==> src/rtl/exu_div.sv <==
// Iterative radix-2 restoring divider for DIV/DIVU/REM/REMU, one operation at a time.
// Build option: define DIV_FAST_PATH_EN to retire divide-by-zero and signed overflow without iterating.
package exu_div_pkg;
  localparam int XLEN                = 32;
  localparam int REG_FILE_ADDR_WIDTH = 5;
  localparam int INSTR_TAG_WIDTH     = 4;

  typedef struct packed {
    logic                           legal;
    logic                           div;
    logic                           rem;
    logic                           unsign;
    logic [XLEN-1:0]                rs1_data;
    logic [XLEN-1:0]                rs2_data;
    logic [REG_FILE_ADDR_WIDTH-1:0] rd_addr;
    logic [INSTR_TAG_WIDTH-1:0]     instr_tag;
  } idu1_out_t;
endpackage

// state | meaning
// IDLE  | no operation in flight
// CALC  | one restoring step per cycle, cnt counts XLEN-1 down to 0
// DONE  | result strobe cycle; a new accept may restart CALC here
module exu_div
  import exu_div_pkg::*;
(
  input  logic                           clk,
  input  logic                           rstn,
  input  idu1_out_t                      idu1_out,
  input  logic                           pipe_flush,
  output logic                           exu_div_busy,
  output logic                           div_wb_valid,
  output logic [XLEN-1:0]                div_wb_data,
  output logic [REG_FILE_ADDR_WIDTH-1:0] div_wb_rd_addr,
  output logic [INSTR_TAG_WIDTH-1:0]     div_wb_instr_tag
);

  localparam logic [1:0] ST_IDLE = 2'd0;
  localparam logic [1:0] ST_CALC = 2'd1;
  localparam logic [1:0] ST_DONE = 2'd2;

  localparam logic [XLEN-1:0] INT_MIN = {1'b1, {(XLEN-1){1'b0}}};

  logic [1:0]                     state;
  logic [1:0]                     state_nxt;
  logic [4:0]                     cnt;
  logic [XLEN:0]                  prem;
  logic [XLEN-1:0]                quo;
  logic [XLEN-1:0]                dvsr;
  logic [XLEN-1:0]                dividend;
  logic                           neg_q;
  logic                           neg_r;
  logic                           op_rem;
  logic                           is_dz;
  logic                           is_ovf;
  logic [REG_FILE_ADDR_WIDTH-1:0] rd_q;
  logic [INSTR_TAG_WIDTH-1:0]     tag_q;

  logic            accept;
  logic            in_signed;
  logic            in_dz;
  logic            in_ovf;
  logic            fast_accept;
  logic [XLEN-1:0] mag1;
  logic [XLEN-1:0] mag2;

  assign accept    = idu1_out.legal & idu1_out.div & ~pipe_flush &
                     ((state == ST_IDLE) | (state == ST_DONE));
  assign in_signed = ~idu1_out.unsign;
  assign in_dz     = (idu1_out.rs2_data == '0);
  assign in_ovf    = in_signed & (idu1_out.rs1_data == INT_MIN) & (idu1_out.rs2_data == '1);
  assign mag1      = (in_signed & idu1_out.rs1_data[XLEN-1]) ? -idu1_out.rs1_data : idu1_out.rs1_data;
  assign mag2      = (in_signed & idu1_out.rs2_data[XLEN-1]) ? -idu1_out.rs2_data : idu1_out.rs2_data;

`ifdef DIV_FAST_PATH_EN
  assign fast_accept = accept & (in_dz | in_ovf);
`else
  assign fast_accept = 1'b0;
`endif

  // One extra guard bit above the shifted remainder keeps the borrow unambiguous.
  logic [XLEN+1:0] shifted;
  logic [XLEN+1:0] diff;
  logic [XLEN:0]   prem_nxt;
  logic [XLEN-1:0] quo_nxt;

  assign shifted  = {prem, quo[XLEN-1]};
  assign diff     = shifted - {2'b00, dvsr};
  assign prem_nxt = diff[XLEN+1] ? shifted[XLEN:0] : diff[XLEN:0];
  assign quo_nxt  = {quo[XLEN-2:0], ~diff[XLEN+1]};

  function automatic logic [XLEN-1:0] fix_result(
    input logic            sel_rem,
    input logic            nq,
    input logic            nr,
    input logic            dz,
    input logic            ovf,
    input logic [XLEN-1:0] q_mag,
    input logic [XLEN-1:0] r_mag,
    input logic [XLEN-1:0] dvd
  );
    logic [XLEN-1:0] q;
    logic [XLEN-1:0] r;
    q = nq ? -q_mag : q_mag;
    r = nr ? -r_mag : r_mag;
    if (dz) begin
      q = '1;
      r = dvd;
    end else if (ovf) begin
      q = INT_MIN;
      r = '0;
    end
    return sel_rem ? r : q;
  endfunction

  logic                           calc_last;
  logic                           wb_fire;
  logic [XLEN-1:0]                wb_data;
  logic [REG_FILE_ADDR_WIDTH-1:0] wb_rd;
  logic [INSTR_TAG_WIDTH-1:0]     wb_tag;

  assign calc_last = (state == ST_CALC) & (cnt == 5'd0);
  assign wb_fire   = (calc_last & ~pipe_flush) | fast_accept;

  always_comb begin
    wb_data = '0;
    wb_rd   = rd_q;
    wb_tag  = tag_q;
    if (calc_last) begin
      wb_data = fix_result(op_rem, neg_q, neg_r, is_dz, is_ovf,
                           quo_nxt, prem_nxt[XLEN-1:0], dividend);
    end else begin
      wb_data = fix_result(idu1_out.rem, 1'b0, 1'b0, in_dz, in_ovf,
                           '0, '0, idu1_out.rs1_data);
      wb_rd   = idu1_out.rd_addr;
      wb_tag  = idu1_out.instr_tag;
    end
  end

  always_comb begin
    state_nxt = state;
    case (state)
      ST_IDLE, ST_DONE: begin
        if (accept) state_nxt = fast_accept ? ST_DONE : ST_CALC;
        else        state_nxt = ST_IDLE;
      end
      ST_CALC: if (cnt == 5'd0) state_nxt = ST_DONE;
      default: state_nxt = ST_IDLE;
    endcase
    if (pipe_flush) state_nxt = ST_IDLE;
  end

  always_ff @(posedge clk or negedge rstn) begin
    if (!rstn) begin
      state            <= ST_IDLE;
      cnt              <= '0;
      prem             <= '0;
      quo              <= '0;
      dvsr             <= '0;
      dividend         <= '0;
      neg_q            <= 1'b0;
      neg_r            <= 1'b0;
      op_rem           <= 1'b0;
      is_dz            <= 1'b0;
      is_ovf           <= 1'b0;
      rd_q             <= '0;
      tag_q            <= '0;
      div_wb_valid     <= 1'b0;
      div_wb_data      <= '0;
      div_wb_rd_addr   <= '0;
      div_wb_instr_tag <= '0;
    end else begin
      state        <= state_nxt;
      div_wb_valid <= wb_fire;
      if (accept) begin
        cnt      <= 5'(XLEN-1);
        prem     <= '0;
        quo      <= mag1;
        dvsr     <= mag2;
        dividend <= idu1_out.rs1_data;
        neg_q    <= in_signed & (idu1_out.rs1_data[XLEN-1] ^ idu1_out.rs2_data[XLEN-1]);
        neg_r    <= in_signed & idu1_out.rs1_data[XLEN-1];
        op_rem   <= idu1_out.rem;
        is_dz    <= in_dz;
        is_ovf   <= in_ovf;
        rd_q     <= idu1_out.rd_addr;
        tag_q    <= idu1_out.instr_tag;
      end else if (state == ST_CALC) begin
        cnt  <= cnt - 5'd1;
        prem <= prem_nxt;
        quo  <= quo_nxt;
      end
      if (wb_fire) begin
        div_wb_data      <= wb_data;
        div_wb_rd_addr   <= wb_rd;
        div_wb_instr_tag <= wb_tag;
      end
    end
  end

  assign exu_div_busy = (state == ST_CALC);

endmodule

==> config.mk <==
export PLATFORM = ihp-sg13g2
export DESIGN_NAME = exu_div
export DESIGN_NICKNAME = d
export VERILOG_FILES = /design/src/rtl/exu_div.sv
export SDC_FILE = /design/constraint.sdc
export NUM_CORES = 1
export LEC_CHECK = 0
export BUFFER_PORTS_ARGS = -buffer_cell sg13g2_buf_1
export CAP_MARGIN = 20
export CELL_PAD_IN_SITES_DETAIL_PLACEMENT = 0
export CELL_PAD_IN_SITES_GLOBAL_PLACEMENT = 1
export CORE_UTILIZATION = 45
export CTS_CLUSTER_DIAMETER = 60
export DETAILED_ROUTE_END_ITERATION = 6
export GPL_TIMING_DRIVEN = 1
export PLACE_DENSITY_LB_ADDON = 0.1
export SYNTH_ARGS = -nofsm -noshare
export SYNTH_HDL_FRONTEND = slang
export SYNTH_SLANG_ARGS = --single-unit
==> constraint.sdc <==
create_clock -name clk -period 3.85 [get_ports clk]
set_clock_uncertainty 0.15 [all_clocks]
set_input_delay 0.1925 -clock clk [delete_from_list [all_inputs] [get_ports clk]]
set_output_delay 0.1925 -clock clk [all_outputs]
set_load 0.02 [all_outputs]
Word level (Yosys, flattened, before mapping)
Cells that the tools add are included.
{"block": "word_totals", "reg_bits": 192, "out_inout_bits": 43, "latchBits": 0, "mem_count": 0, "mem_bits_ro": 0, "ramBits": 0, "in_bits": 80}
{"block": "classes", "add_sub_neg": 6, "bitwise": 15, "n_reduce_logical": 5, "muxes": 27, "div": 0, "n_mul": 0, "shift": 0, "n_eq_ne": 5, "magnitude_cmp": 0}
{"operator": "$mux 32", "n": 16}
{"operator": "$neg 32->32", "n": 4}
{"operator": "$mux 33", "n": 3}
{"operator": "$eq 32x32->1 const B", "n": 2}
{"operator": "$sub 34x32->34", "n": 1}
{"operator": "$logic_not 32->1", "n": 1}
{"operator": "$mux 5", "n": 3}
{"operator": "$and 1x1->1", "n": 10}
{"operator": "$logic_not 5->1", "n": 1}
{"operator": "$sub 5x1->5 const B", "n": 1}
{"operator": "$mux 2", "n": 2}
{"operator": "$mux 4", "n": 1}
{"operator": "$pmux 2 s2", "n": 1}
{"operator": "$ne 3x2->1 const B", "n": 1}
{"operator": "$not 1->1", "n": 3}
{"operator": "$eq 2x1->1 const B", "n": 1}
{"operator": "$eq 2x2->1 const B", "n": 1}
{"operator": "$logic_not 2->1", "n": 1}
{"operator": "$reduce_bool 2->1", "n": 1}
{"operator": "$reduce_or 2->1", "n": 1}
{"operator": "$mux 1", "n": 1}
{"operator": "$or 1x1->1", "n": 1}
{"operator": "$xor 1x1->1", "n": 1}

Longest topological paths before layout
{"block": "depth", "word_depth": 8, "mapped_depth": 23, "depth_no_buf": 16}

Least setup slack after synthesis
Ideal clock, no wire load.
{"block": "synth_path", "path_type": "flip-flop to flip-flop", "start": "register prem[28]", "end": "register div_wb_data[31]", "t_required_ns": 3.573, "setup_time_ns": 0.127, "arrival_ns": 2.737, "period_less_slack_ns": 3.014, "stages_incl_launch_ff": 22, "slack_ns": 0.836, "cell_sequence": "dfrbpq_1 buf_1 xor2_1 or4_1 a221oi_1 and4_1 and3_1 o21ai_1 buf_4 a221oi_1 buf_8 buf_8 a21oi_2 or4_1 nor4_2 and4_1 nand3_1 buf_4 nor4_2 and4_1 nor3_1 o21ai_1"}
{"block": "synth_via", "elab_chain_cells": 8, "word_cells_on_any_way": 13, "cone_classes": "add/sub: 3; mux: 9; bitwise: 1"}
{"item": "from (decl)", "line": "47", "rtl": "logic [XLEN:0] prem;"}
{"item": "from (signal assigned)", "line": "190", "rtl": "prem <= prem_nxt;"}
{"item": "$sub 34x32->34", "line": "88", "rtl": "assign diff = shifted - {2'b00, dvsr};"}
{"item": "$mux 33 / $not 1->1 (equally long branches)", "line": "89, 90"}
{"item": "$neg 32->32, on equally long branches", "line": "105, 104"}
{"item": "$mux 32, on equally long branches", "line": "105, 104"}
{"item": "$mux 32", "line": "109", "rtl": "end else if (ovf) begin"}
{"item": "$mux 32", "line": "106", "rtl": "if (dz) begin"}
{"item": "$mux 32 *", "line": "113", "rtl": "return sel_rem ? r : q;"}
{"item": "$mux 32 *", "line": "129", "rtl": "if (calc_last) begin"}
{"item": "to (signal assigned)", "line": "194", "rtl": "div_wb_data <= wb_data;"}
{"item": "to (decl)", "line": "33", "rtl": "output logic [XLEN-1:0] div_wb_data,"}
Mark *: on every way between the ends. The rest lies on a longest branch, timed or not.
A chain may end at the register's enable or synchronous reset.

Worst setup path in the final report
{"block": "layout_path", "start": "register dvsr[3]", "end": "register div_wb_data[31]"}
{"block": "layout_via", "elab_chain_cells": 8, "word_cells_on_any_way": 13, "cone_classes": "add/sub: 3; mux: 9; bitwise: 1"}
{"item": "from (decl)", "line": "49", "rtl": "logic [XLEN-1:0] dvsr;"}
{"item": "from (signal assigned)", "line": "179", "rtl": "dvsr <= mag2;"}
{"item": "$sub 34x32->34 *", "line": "88"}
{"item": "$mux 33 / $not 1->1 (equally long branches)", "line": "89, 90"}
{"item": "$neg 32->32, on equally long branches", "line": "105, 104"}
{"item": "$mux 32, on equally long branches", "line": "105, 104"}
{"item": "$mux 32", "line": "109"}
{"item": "$mux 32", "line": "106"}
{"item": "$mux 32 *", "line": "113"}
{"item": "$mux 32 *", "line": "129"}
Marks and branches as above.

==> impl_metrics.ini <==
[sta]
drv_slew = 0
report.final.hold_viol_count = 0
slew_headroom = 0.740
fin_crit_sh = 0.931
min_period_ns = 3.58
drv_fanout = 1
fmax_ghz = 0.279
setup_viol_count_final = 0
fin_tns_setup_ns = 0
worst_pin_slew_ns = 0.652

[grt]
grt_usage = 0.107
grt_pass1_vias = 13802
grt_antenna_before_repair = 0
gr-total-overflow = 0
grt_max_degree = 17
grt_pass1_wl_mm = 95.7

[final_layout]
num_antenna_cells = 0
final_util = 0.509
nNetsFinal = 2138
areaGrowthSynthToFinish_pct = 11.6
drive_gt1_frac = 0.0438

[logic_synthesis]
ys_seq_area_frac = 0.360
synth_flop_cell = dfrbpq_1
syn_inst = 1865
synth_nets = 1945
synth.distinct_cells = 36
synth-seq-cells = 192
synth_area_leader_cell = dfrbpq_1
syn_area_um2 = 26100
synth_warnings = 1
post_synth.cell_area_avg_um2 = 14.0
yosys-top-cells-count = o21ai_1, nand2_1, dfrbpq_1
synth.top_cell.area_share = 0.360
synth_most_common_cell = o21ai_1
synth.area.top_cells = dfrbpq_1, o21ai_1, xnor2_1, mux2_1, nand2_1

[detailed_routing]
via_count = 13524
drtIter0Drc = 926
ant_nets = 0
route.detailed.drc = 0
drtPass1Iterations = 5
post_drt_via_cell_ratio = 6.58
detail_route.wl_per_cell_um = 30.6
postRouteWirelength_mm = 62.9

[placed_design]
gp_congestion = 0.481
dp_hpwl_mm = 49.6
portBuffers = 122

[hold_path]
hold_class = primary input to flip-flop

[worst_setup_path]
cp.required_ns = 3.94
cp_slowest_cell = a221oi_1
cp_slowest_stage_delay_ns = 0.29
cp_top_family = simple AND/OR/NAND/NOR gates
cp-start-kind = flip-flop
worstPathBufferInverterCount = 3
cp_cell_sequence = nand2b_1, a221oi_1, and2_1, a221oi_1, o21ai_1, o21ai_1, a221oi_1, buf_1, buf_1, a21oi_1, nor4_1, and4_1, nand3_1, buf_4, nor4_2, and4_1, nor3_1, o21ai_1
critPathArrivalTime_ns = 3.68
endpoint_kind = flip-flop
crit_type = flip-flop to flip-flop
cp_max_fo = 8

[die]
die_w_um = 276
core_area_um2 = 57300
top_level_ports = 123
fp.dieH_um = 276
initial_utilization = 0.456
dieArea_um2 = 76100
taps = 0
rows = 63

[clock_tree]
cts.sinks = 192
path_clk_slew_ns = 0.03
cts_inserted_buffers = 49
root_buffer = buf_8
cts_max_path_buffers = 3
htree_levels = 5
cts_tree = done
insertion_delay_ns = 0.38

[pwr]
power.density_nw_per_um2 = 337
vdd_ir_drop_max_mv = 9.70
p_leak_uw = 1.91

[status]
run_status = finished, violations left
violations = max-fanout violations

[job]
maxCapViolCount = 0
==> through the flow <==
| stage | cell area (µm²) | setup slack [ns] | hold WS [ns] | total power, µW | std cells |
|---|---|---|---|---|---|
| CTS | 29000 | 0.0666 | 0.0151 | 9750 | 2044 |
| finish | 29100 | 0.265 | 0.0388 | 9810 | 2056 |
| floorplan | 26100 | 0.836 | 0.110 | 6790 | 1865 |
| global placement | 26300 | 0.183 | 0.123 | 7740 | 1921 |
| global route | 29100 | -0.0181 | 0.0456 | 10400 | 2056 |
| detailed placement | 26300 | 0.0864 | 0.127 | 7770 | 1921 |
==> worst paths after layout <==
kind	from	to	slack [ns]	cells past startpoint
hold reg to reg	div_wb_data[4]	div_wb_data[4]	0.13	2
setup reg to reg	dvsr[3]	div_wb_data[31]	0.27	18
min in group asynchronous	rstn	dividend[7]	0.07	1
hold / removal	idu1_out[10]	dvsr[1]	0.04	3
max in group asynchronous	rstn	prem[31]	2.52	5
setup / recovery	dvsr[3]	div_wb_data[31]	0.27	18
==> layout make-up <==
| type | count | area [µm²] |
|---|---|---|
| Fill cell | 3420 | 28100 |
| Multi-Input combinational cell | 1346 | 14200 |
| Sequential cell | 192 | 9410 |
| Timing Repair Buffer | 387 | 3530 |
| Clock buffer | 49 | 1500 |
| Inverter | 82 | 454 |
==> state kept, by name (all words and copies together) (netlist names) <==
name              count
prem                 33
div_wb_data          32
dividend             32
dvsr                 32
quo                  32
cnt                   5
div_wb_rd_addr        5
rd_q                  5
div_wb_instr_tag      4
tag_q                 4
state                 2
div_wb_valid          1
is_dz                 1
is_ovf                1
neg_q                 1
neg_r                 1
op_rem                1
==> where the power goes <==
group	switching, µW	total (µW)	internal (µW)
registers	365	3660	3300
clock network	680	1920	1230
logic	2530	4230	1690
==> worst reg2reg max path: cells and delay by family, from the launching register on <==
kind                   cells  stage delay [ns]
and+or+nand+nor            8             1.28
DFF                        1             0.23
AOI/OAI and AO/OA          7             1.15
buffers and inverters      3             0.64
==> kinds of logic after synthesis <==
family | count (synthesis) | share of synthesized area
flip-flops | 192 | 0.360
XOR/XNOR | 166 | 0.0922
multiplexers | 78 | 0.0542
AO/OA/AOI/OAI | 426 | 0.164
AND/OR/NAND/NOR | 676 | 0.234
buffers and inverters | 327 | 0.0952
==> cells in the final DEF (no fill, tap or decap), types with 8 or more instances in the layout <==
cell type / synthesis / final
a21o_1: 27 / 27
a21oi_1: 61 / 61
a221oi_1: 45 / 45
a22oi_1: 34 / 34
and2_1: 26 / 26
and3_1: 15 / 15
and4_1: 9 / 9
buf_1: 190 / 304
buf_16: 0 / 16
buf_8: 6 / 34
dfrbpq_1: 192 / 187
dlygate4sd3_1: 0 / 74
inv_1: 79 / 78
mux2_1: 78 / 78
nand2_1: 195 / 195
nand2b_1: 53 / 53
nand3_1: 59 / 59
nand3b_1: 8 / 8
nand4_1: 33 / 33
nor2_1: 93 / 93
nor2b_1: 39 / 36
nor3_1: 52 / 52
nor4_1: 27 / 27
nor4_2: 8 / 8
o21ai_1: 256 / 256
or2_1: 26 / 26
or3_1: 9 / 9
or4_1: 15 / 15
xnor2_1: 109 / 109
xor2_1: 57 / 57
==> repair_timing <==
item / CTS / global route
gates resized for setup: 0 / 14
setup endpoints to repair: 0 / 24
setup buffers: 0 / 12
hold endpoints to repair: 105 / 0
hold buffers: 74 / 0
==> metal layers <==
metal / global-route usage / vias up / routed length (µm)
Metal1: - / 6870 / -
Metal2: 0.263 / 6377 / 32700
Metal3: 0.173 / 270 / 28300
Metal4: 0.00193 / 7 / 1880
Metal5: 0 / - / 24
Power figures use the tool's default switching activity.
